**config.mk**
```make
export PLATFORM = ihp-sg13g2
export DESIGN_NAME = ee_rd_arbiter
export DESIGN_NICKNAME = d
export VERILOG_FILES = /design/src/rtl/ee_rd_arbiter.sv
export SDC_FILE = /design/constraint.sdc
export NUM_CORES = 1
export LEC_CHECK = 0
export BUFFER_PORTS_ARGS = -buffer_cell sg13g2_buf_2
export CAP_MARGIN = 5
export CORE_MARGIN = 25
export CORE_UTILIZATION = 45
export CTS_BUF_LIST = sg13g2_buf_16
export CTS_CLUSTER_SIZE = 4
export DETAILED_ROUTE_END_ITERATION = 7
export PLACE_DENSITY = 0.73
export SLEW_MARGIN = 15
export SYNTH_ARGS = -nofsm -noshare
export SYNTH_HDL_FRONTEND = slang
export SYNTH_SLANG_ARGS = --single-unit
```
**constraint.sdc**
```tcl
create_clock -name timer_clk -period 1.1 [get_ports timer_clk]
set_clock_uncertainty 0.1 [all_clocks]
set_input_delay 0.055 -clock timer_clk [delete_from_list [all_inputs] [get_ports timer_clk]]
set_output_delay 0.055 -clock timer_clk [all_outputs]
set_load 0.005 [all_outputs]
```
**src/rtl/ee_rd_arbiter.sv**
```systemverilog
// Two-port arbiter and read sequencer for the shared EEPROM e2l read port.
// Optional round-robin arbitration is enabled by defining EE_ARB_RR_EN.
module ee_rd_arbiter #(
  parameter int unsigned RD_CYC = 16
) (
  input  logic        timer_clk,
  input  logic        por_rst_n,
  input  logic        por_cfg_done,
  input  logic        req0,
  input  logic [15:0] addr0,
  input  logic        req1,
  input  logic [15:0] addr1,
  input  logic [31:0] ee_data_e2l,
  output logic        ee_vs_en,
  output logic        ee_rd_en,
  output logic [15:0] ee_addr,
  output logic        ack0,
  output logic        ack1,
  output logic [31:0] rdata,
  output logic [1:0]  gnt,
  output logic        busy
);

  localparam int unsigned ADDR_W = 16;
  localparam int unsigned DATA_W = 32;
  localparam int unsigned CNT_W  = (RD_CYC > 1) ? $clog2(RD_CYC) : 1;

  typedef enum logic [2:0] {
    IDLE,
    SETUP,
    READ,
    HOLD,
    DONE
  } state_t;

  state_t              state, state_d;
  logic [CNT_W-1:0]    cnt, cnt_d;
  logic [ADDR_W-1:0]   addr_d;
  logic [DATA_W-1:0]   rdata_d;
  logic [1:0]          gnt_d;
  logic                vs_d, rd_d, ack0_d, ack1_d;
  logic                elig0, elig1, win1;

  assign elig0 = req0;
  assign elig1 = req1 & por_cfg_done;

`ifdef EE_ARB_RR_EN
  // last1: port 1 owned the most recent grant; on a tie the other port wins
  logic last1, last1_d;
  assign win1 = elig1 & (~elig0 | ~last1);
`else
  assign win1 = elig1 & ~elig0;
`endif

  // Next-state and next-output logic
  always_comb begin
    state_d = state;
    cnt_d   = cnt;
    addr_d  = ee_addr;
    rdata_d = rdata;
    gnt_d   = gnt;
    vs_d    = ee_vs_en;
    rd_d    = ee_rd_en;
    ack0_d  = 1'b0;
    ack1_d  = 1'b0;
`ifdef EE_ARB_RR_EN
    last1_d = last1;
`endif
    case (state)
      IDLE: begin
        if (elig0 || elig1) begin
          gnt_d   = win1 ? 2'b10 : 2'b01;
          addr_d  = win1 ? addr1 : addr0;
          vs_d    = 1'b1;
          state_d = SETUP;
`ifdef EE_ARB_RR_EN
          last1_d = win1;
`endif
        end else begin
          gnt_d = 2'b00;
          vs_d  = 1'b0;
        end
      end
      SETUP: begin
        rd_d    = 1'b1;
        cnt_d   = '0;
        state_d = READ;
      end
      READ: begin
        if (cnt == CNT_W'(RD_CYC - 1)) begin
          rd_d    = 1'b0;
          state_d = HOLD;
        end else begin
          cnt_d = cnt + CNT_W'(1);
        end
      end
      HOLD: state_d = DONE;
      DONE: begin
        rdata_d = ee_data_e2l;
        ack0_d  = gnt[0];
        ack1_d  = gnt[1];
        state_d = IDLE;
      end
      default: state_d = IDLE;
    endcase
  end

  always_ff @(posedge timer_clk or negedge por_rst_n) begin
    if (!por_rst_n) begin
      state    <= IDLE;
      cnt      <= '0;
      ee_addr  <= '0;
      rdata    <= '0;
      gnt      <= 2'b00;
      ee_vs_en <= 1'b0;
      ee_rd_en <= 1'b0;
      ack0     <= 1'b0;
      ack1     <= 1'b0;
      busy     <= 1'b0;
`ifdef EE_ARB_RR_EN
      last1    <= 1'b1;
`endif
    end else begin
      state    <= state_d;
      cnt      <= cnt_d;
      ee_addr  <= addr_d;
      rdata    <= rdata_d;
      gnt      <= gnt_d;
      ee_vs_en <= vs_d;
      ee_rd_en <= rd_d;
      ack0     <= ack0_d;
      ack1     <= ack1_d;
      busy     <= (state_d != IDLE);
`ifdef EE_ARB_RR_EN
      last1    <= last1_d;
`endif
    end
  end

endmodule

```
* Yosys cells after proc, flatten, opt, wreduce, memory -nomap -nowiden
Cells that the tools add are included.
** Storage, ports and cells
- Flip-flop bits (word level) :: 62
- Word-level logic and storage cells :: 41
- Bits of input ports :: 69
** Operators by class
- Equality and inequality tests :: 7
- Bitwise logic cells :: 3
- Mux-type cells :: 13
- Reduce and logical (&&, ||, !) cells :: 7
- $add $sub $neg :: 1
** Operators with widths (count)
- $mux 16 :: 1
- $pmux 3 s4 :: 1
- $pmux 4 s2 :: 1
- $eq 3x2->1 const B :: 2
- $mux 3 :: 2
- $reduce_and 2->1 :: 3
- $add 4x1->4 const B :: 1
- $eq 4x4->1 const B :: 1
- $mux 1 :: 4
- $mux 2 :: 2
- $mux 4 :: 1
- $ne 2x2->1 const B :: 2
- $eq 3x1->1 const B :: 1
- $eq 3x3->1 const B :: 1
- $logic_not 3->1 :: 1
- $reduce_bool 3->1 :: 1
- $and 1x1->1 :: 2
- $pmux 1 s2 :: 1
- $reduce_bool 2->1 :: 1
- $logic_or 1x1->1 :: 1
- $not 1->1 :: 1

* Depth between registers and ports, before layout
Gate-level depths: netlist of the first run.
- Depth after elaboration :: 5
- Depth in mapped cells :: 5
- Gate-level depth less buffers :: 3

* Worst setup path after synthesis of the first run
No wires, ideal clock.
- Path kind :: flip-flop to flip-flop
- Start point :: register state[1]
- End point :: register ee_addr[12]
- Cell stages (with the launch flop) :: 6
- Period minus slack after synthesis :: 892 ps
- Buffers on the path :: 2
- Data arrival time :: 670 ps
- Path slack :: 208 ps
- Path through :: dfrbpq_1 nor3_2 buf_8 buf_16 nand4_1 nand4_1
** On the way
- Longest elaborated chain between the ends :: 2
** RTL lines
- start: declaration :: line 36 : state_t state, state_d;
- start signal: assignment :: line 124 : state <= state_d;
- $logic_not 3->1 :: line 69 : case (state)
- $reduce_and 2->1 (no line)
- end signal: assignment :: line 126 : ee_addr <= addr_d;
- end: declaration :: line 16 : output logic [15:0] ee_addr,
Every way passes these cells.
A chain may end at the register's enable or synchronous reset.

* Final worst setup path of the first run
- Start point :: input req0
- End point :: register ee_addr[14]
** On the way
- Longest elaborated chain between the ends :: 3
- Elaborated cells between the ends (all ways) :: 5
** RTL lines
- start: declaration :: line 9 : input logic req0,
- $not 1->1 :: line 52 : assign win1 = elig1 & ~elig0;
- $and 1x1->1 :: line 52
- $mux 16 :: line 73 : addr_d = win1 ? addr1 : addr0;
Parallel ways exist; a longest one is shown, timed or not.

==> results.sh, run 1 <==
export IMPL_outcome="complete, but fails checks"
export IMPL_violations="max-fanout violations"
export IMPL_maxCapViolations=0
export IMPL_detailed_place_hpwl_mm=10.0
export IMPL_syn_inst=247
export IMPL_port_buffers=123
export IMPL_drt_pass1_iter_count=4
export IMPL_synth_nets=316
export IMPL_wl_per_cell_microns=29.6
export IMPL_synthTopCellsByArea="dfrbpq_1 57%, mux2_1 11%, nand4_1 6.7%, nand3_1 5.8%, buf_16 4.2%"
export IMPL_num_rows=28
export IMPL_finish_utilization_pct=71.6
export IMPL_final_nets=548
export IMPL_tightest_slew_ns=0.233
export IMPL_rsz0062_at_grt="true"
export IMPL_drv_fanout=1
export IMPL_setup_worst_path_class="primary input to register"
export IMPL_antenna_found_initial=0
export IMPL_final_setup_viol_count=0
export IMPL_dp_cells=396
export IMPL_start_kind="primary input"
export IMPL_pre_cts_ws_ns=0.0480
export IMPL_slew_headroom_pct=90.7
export IMPL_wl_mm=14.2
export IMPL_ys_flop_type="dfrbpq_1"
export IMPL_cts_tree="done"
export IMPL_clock_path_buffers=2
export IMPL_worst_r2r_setup_slack_ns=0.05
export IMPL_grt_pass1_wl_mm=21.4
export IMPL_clock_latency_ns=0.21
export IMPL_cts_root_buffer="buf_16"
export IMPL_syn_avg_cell_area_sq_um=21.6
export IMPL_hp_class="primary input to register"
export IMPL_power_share_sequential_pct=45.9
export IMPL_intPower_mw=8.32
export IMPL_max_vdd_ir_drop_uv=14600
export IMPL_fin_ws_ns=0.0319
export IMPL_finalCritPeriodShare_pct=97.1
export IMPL_grt_remaining_overflow=0
export IMPL_synth_cell_type_count=26
export IMPL_drc_errors=0
export IMPL_via_count=2752
export IMPL_synth_seq_area_share_pct=56.8
export IMPL_reg2reg_depth=5
export IMPL_switching_power_mw=2.50
export IMPL_drt_initial_drc_count=311
export IMPL_ant_nets=0
export IMPL_taps=0
export IMPL_power_density_mw_per_mm2=1310
export IMPL_power_mw=10.8
export IMPL_drive_above_1_share_pct=36.3
export IMPL_worstPathArrival_ns=1.05
export IMPL_drv_slew=0
export IMPL_hold_ws_ns=0.00278
export IMPL_core_area_sq_mm=0.0115
export IMPL_dpl_instance_area_sq_mm=0.00639
export IMPL_antennaDiodeCount=0
export IMPL_clock_sinks=62
export IMPL_dieHeight_microns=159
export IMPL_die_area_sq_mm=0.0253
export IMPL_first_global_vias=2969
export IMPL_grt_use_total_pct=7.52
export IMPL_cts_clk_slew_worst_paths_ns=0.02
export IMPL_leakage_nw=293
export IMPL_h_tree_depth=4
export IMPL_fin_cells=479
export IMPL_hold_depth=3
export IMPL_swShare_pct=23.1
export IMPL_hold_viol=0
export IMPL_gp_congestion=0.551
export IMPL_required_ns=1.08
export IMPL_yosysWarnings=1
export IMPL_end_kind="register"
export IMPL_initial_core_util_pct=46.6
export IMPL_fin_area_sq_mm=0.00823
export IMPL_ios=124
export IMPL_max_freq_mhz=936
export IMPL_yosysTopAreaCell="dfrbpq_1"
export IMPL_synth_top_area_share_pct=56.8
export IMPL_die_w_microns=159
export IMPL_multi_input_area_sq_mm=0.00181
export IMPL_r2r_start="state[1]"
export IMPL_cp_startpoint="req0"
export IMPL_power_share_combinational_pct=26.0
export IMPL_cts_buffers=17
export IMPL_grt_max_degree=17
export IMPL_ys_ff_latch=62
export IMPL_syn_area_sq_mm=0.00535
export IMPL_fin_setup_tns_ns=0
export IMPL_period_minus_slack_ns=1.07
export IMPL_pwr_share_clk_pct=28.1
export IMPL_via_per_inst=5.75
export IMPL_register_area_sq_mm=0.00304
export IMPL_area_delta_synth_final_pct=53.9
export IMPL_min_from="addr0[2]"
export IMPL_crit_fanout=8
export IMPL_nFillCells=466
power groups by stage:
stage               Sequential [mW]  Combinational, mW  Clock (mW)
global route                   5.07               3.11        3.15
detailed placement             4.96               2.62           0
floorplan                      4.91               1.74           0
finish                         4.97               2.81        3.03
CTS                            4.96               2.78        3.06
global placement               4.95               2.55           0
worst max-delay path: stages:
cell           delay (ns)
dlygate4sd3_1        0.35
buf_2                0.12
buf_2                0.13
buf_1                0.18
nand3_1              0.14
nand4_1              0.08
cell usage in the layout, fill, tap and decap left out, drive strengths merged:
| cell type | n |
|---|---|
| buf | 188 |
| dlygate4sd3 | 63 |
| dfrbpq | 62 |
| nand3 | 34 |
| nand4 | 33 |
| mux2 | 32 |
| nand2 | 21 |
| nor2 | 9 |
| inv | 8 |
| o21ai | 7 |
| and2 | 5 |
| a21oi | 3 |
| a221oi | 3 |
| nor3 | 3 |
| nor4 | 2 |
| nor2b | 2 |
| xnor2 | 1 |
| nand3b | 1 |
| or3 | 1 |
| a22oi | 1 |
state kept, by name (all words and copies together) (netlist names):
signal	count
gnt	2
ee_addr	16
busy	1
rdata	32
cnt	4
ee_rd_en	1
state	3
ack1	1
ack0	1
ee_vs_en	1
path summary, 6_finish.rpt:
kind | end
worst max-delay path | ee_addr[14]
worst min register to register | ee_vs_en
min in group asynchronous | ee_addr[15]
max in group asynchronous | ee_addr[9]
worst max register to register | ee_addr[10]
worst min-delay path | ee_addr[2]
kinds of logic after synthesis:
family                    Yosys count  synth area share, %
and+or+nand+nor                   111                 20.0
AOI/OAI and AO/OA                  14                 2.71
buffers and inverters              27                 9.30
DFF                                62                 56.8
xor gates and xnor gates            1                0.272
muxes                              32                 10.9
cells in the mapped netlist, types with 2 or more instances:
master	instances
buf_1	3
o21ai_1	7
nand2_2	10
mux2_1	32
buf_8	6
nor3_1	2
a21oi_1	3
buf_2	5
dfrbpq_1	62
a221oi_1	3
nor2b_1	2
nor2_1	8
nand4_1	33
buf_16	5
nand2_1	11
nand3_1	34
buf_4	2
nor4_1	2
and2_1	5
inv_1	6
per-layer routing:
layer   track usage, %  vias up  routed length (microns)
Metal1               -     1409                        -
Metal2            20.0     1253                     8150
Metal3            10.5       90                     5440
Metal4           0.822        0                      603
Metal5               0        -                        0
final cells by class:
class | count | share of cell area, %
Timing Repair Buffer | 234 | 31.1
Multi-Input combinational cell | 158 | 22.0
Clock buffer | 17 | 9.37
Inverter | 6 | 0.397
Clock inverter | 2 | 0.132
Sequential cell | 62 | 36.9
repair_timing:
item,in CTS,in global routing
resized for setup,0,7
setup buffers,0,1
setup endpoints to repair,0,16
hold endpoints to repair,49,0
hold buffers,63,0
(Power assumes the default switching activity.)
==> inputs of run 2 (changes only) <==
Settings changed: CORE_ASPECT_RATIO set to 0.9.
==> run 2 against run 1 <==
The run still ends with max-fanout violations unresolved. Global-route usage increased by 0.29 points. Die area barely moved. Routed wire length rose by 2.3%. Worst setup slack gained 0.012 ns. Utilization is 1.6 points higher.
==> results.sh, run 2 (same netlist as run 1, synthesis figures left out) <==
export IMPL_outcome="complete, but fails checks"
export IMPL_violations="max-fanout violations"
export IMPL_fin_setup_tns_ns=0
export IMPL_worstPathArrival_ns=1.04
export IMPL_period_minus_slack_ns=1.06
export IMPL_core_area_sq_mm=0.0112
export IMPL_drive_above_1_share_pct=35.4
export IMPL_hp_class="primary input to register"
export IMPL_cts_root_buffer="buf_16"
export IMPL_drt_pass1_iter_count=4
export IMPL_drc_errors=0
export IMPL_end_kind="register"
export IMPL_cp_common_cell="buf_8"
export IMPL_swShare_pct=23.3
export IMPL_crit_chain="nor3_2 > buf_8 > buf_8 > buf_2 > buf_1 > nand3_1 > nand4_1"
export IMPL_clock_latency_ns=0.21
export IMPL_reg2reg_depth=7
export IMPL_cts_tree="done"
export IMPL_power_density_mw_per_mm2=1330
export IMPL_finalCritPeriodShare_pct=96.0
export IMPL_min_from="addr1[1]"
export IMPL_num_rows=26
export IMPL_antenna_found_initial=0
export IMPL_required_ns=1.08
export IMPL_max_freq_mhz=947
export IMPL_regMostFlops="rdata"
export IMPL_wl_metal3_mm=5.10
export IMPL_ant_nets=0
export IMPL_via_count=2812
export IMPL_final_cell_mix="134 x buf_2, 61 x dlygate4sd3_1, 59 x dfrbpq_1"
export IMPL_crit_fanout=8
export IMPL_metal4_length_microns=495
export IMPL_min_to="ee_addr[1]"
export IMPL_slew_headroom_pct=90.8
export IMPL_crit_buf_inv=4
export IMPL_grt_use_total_pct=7.81
export IMPL_pwr_share_clk_pct=27.7
export IMPL_hold_viol=0
export IMPL_r2r_start="state[0]"
export IMPL_via_per_inst=5.86
export IMPL_setup_worst_path_class="register to register"
export IMPL_cp_top_family="buffers and inverters"
export IMPL_cts_clk_slew_worst_paths_ns=0.02
export IMPL_mostFrequentLayoutCell="buf_2"
export IMPL_clock_sinks=62
export IMPL_drt_initial_drc_count=221
export IMPL_intPower_mw=8.40
export IMPL_h_tree_depth=4
export IMPL_leakage_nw=279
export IMPL_ios=124
export IMPL_antennaDiodeCount=0
export IMPL_wl_mm=14.5
export IMPL_detailed_place_hpwl_mm=9.96
export IMPL_die_w_microns=165
export IMPL_nFillCells=446
export IMPL_grt_max_degree=17
export IMPL_area_delta_synth_final_pct=53.9
export IMPL_final_nets=549
export IMPL_initial_core_util_pct=47.6
export IMPL_die_area_sq_mm=0.0253
export IMPL_worst_r2r_setup_slack_ns=0.04
export IMPL_timing_rr_end="ee_addr[15]"
export IMPL_largest_reg_flops=32
export IMPL_cts_buffers=17
export IMPL_drt_metal2_wl_mm=8.92
export IMPL_port_buffers=123
export IMPL_power_mw=10.9
export IMPL_top_regs="rdata (32), ee_addr (16), cnt (4)"
export IMPL_switching_power_mw=2.55
export IMPL_grt_pass1_wl_mm=21.4
export IMPL_first_global_vias=2898
export IMPL_maxCapViolations=0
export IMPL_start_kind="register"
export IMPL_tightest_slew_ns=0.232
export IMPL_fin_ws_ns=0.0437
export IMPL_power_share_sequential_pct=45.7
export IMPL_critPathMaxStageDelay_ns=0.21
export IMPL_wl_per_cell_microns=30.3
export IMPL_max_vdd_ir_drop_uv=16900
export IMPL_power_share_combinational_pct=26.6
export IMPL_slowest_stage="dfrbpq_2"
export IMPL_drv_slew=0
export IMPL_pre_cts_ws_ns=-0.0282
export IMPL_multi_input_area_sq_mm=0.00181
export IMPL_hold_depth=3
export IMPL_taps=0
export IMPL_clock_path_buffers=2
export IMPL_grt_remaining_overflow=0
export IMPL_gp_congestion=0.522
export IMPL_drv_fanout=1
export IMPL_dieHeight_microns=153
export IMPL_rsz0062_at_grt="false"
export IMPL_register_area_sq_mm=0.00304
export IMPL_final_setup_viol_count=0
## run 2: final cells by class
cell class,instances,area share [%]
flip-flops and latches,62,37.0
repair buffers,235,31.1
multi-input cells,158,22.0
clock buffers,17,9.37
inverters,6,0.397
clock inverters,2,0.132
## run 2: repair_timing
action	4_1_cts	5_1_grt
endpoints found under the setup margin	5	23
gates resized for setup	2	6
endpoints found under the hold margin	48	0
pin swaps	0	2
setup buffers	0	3
hold buffers	61	0
cloned	0	0
## run 2: stage by stage
step | utilization (%) | hold slack [ns] | cell area (sq um) | std cells
finish | 73.3 | 0.00130 | 8230 | 480
global route | 73.3 | 0.0220 | 8230 | 480
CTS | 73.0 | 0.00166 | 8190 | 477
detailed placement | 57.1 | 0.148 | 6410 | 397
global placement | 57.0 | 0.148 | 6400 | 395
floorplan | - | 0.0520 | 5350 | 247
## run 2: routing by layer
layer	vias to the layer above	global-route usage [%]	share of wire, %
Metal2	1306	22.5	61
Metal3	91	9.79	35
Metal4	2	0.281	3.4
Metal5	-	0	0.076
Metal1	1413	-	-
## run 2: how the worst max path moves through the flow
stage | start | to | slack (ns) | depth (start not counted)
floorplan | state[1] | ee_addr[12] | 0.21 | 5
global placement | state[0] | rdata[30] | 0.06 | 4
CTS | state[1] | ee_addr[2] | 0.01 | 7
finish | state[0] | ee_addr[15] | 0.04 | 7
detailed placement | state[0] | ee_addr[15] | -0.03 | 7
global route | state[0] | ee_addr[13] | 0.001 | 6
## run 2: power groups by stage
stage          Sequential (mW)  Combinational, mW  Clock (mW)
2_1_floorplan             4.91               1.74           0
3_3_place_gp              4.96               2.61           0
3_5_place_dp              4.98               2.69           0
4_1_cts                   4.98               2.86        3.05
5_1_grt                   5.10               3.21        3.16
6_report                  5.00               2.92        3.03
## run 2: tightest hold or removal path: stages
cell and delay, ns:
buf_2 0.06, nand4_1 0.04, nand4_1 0.10
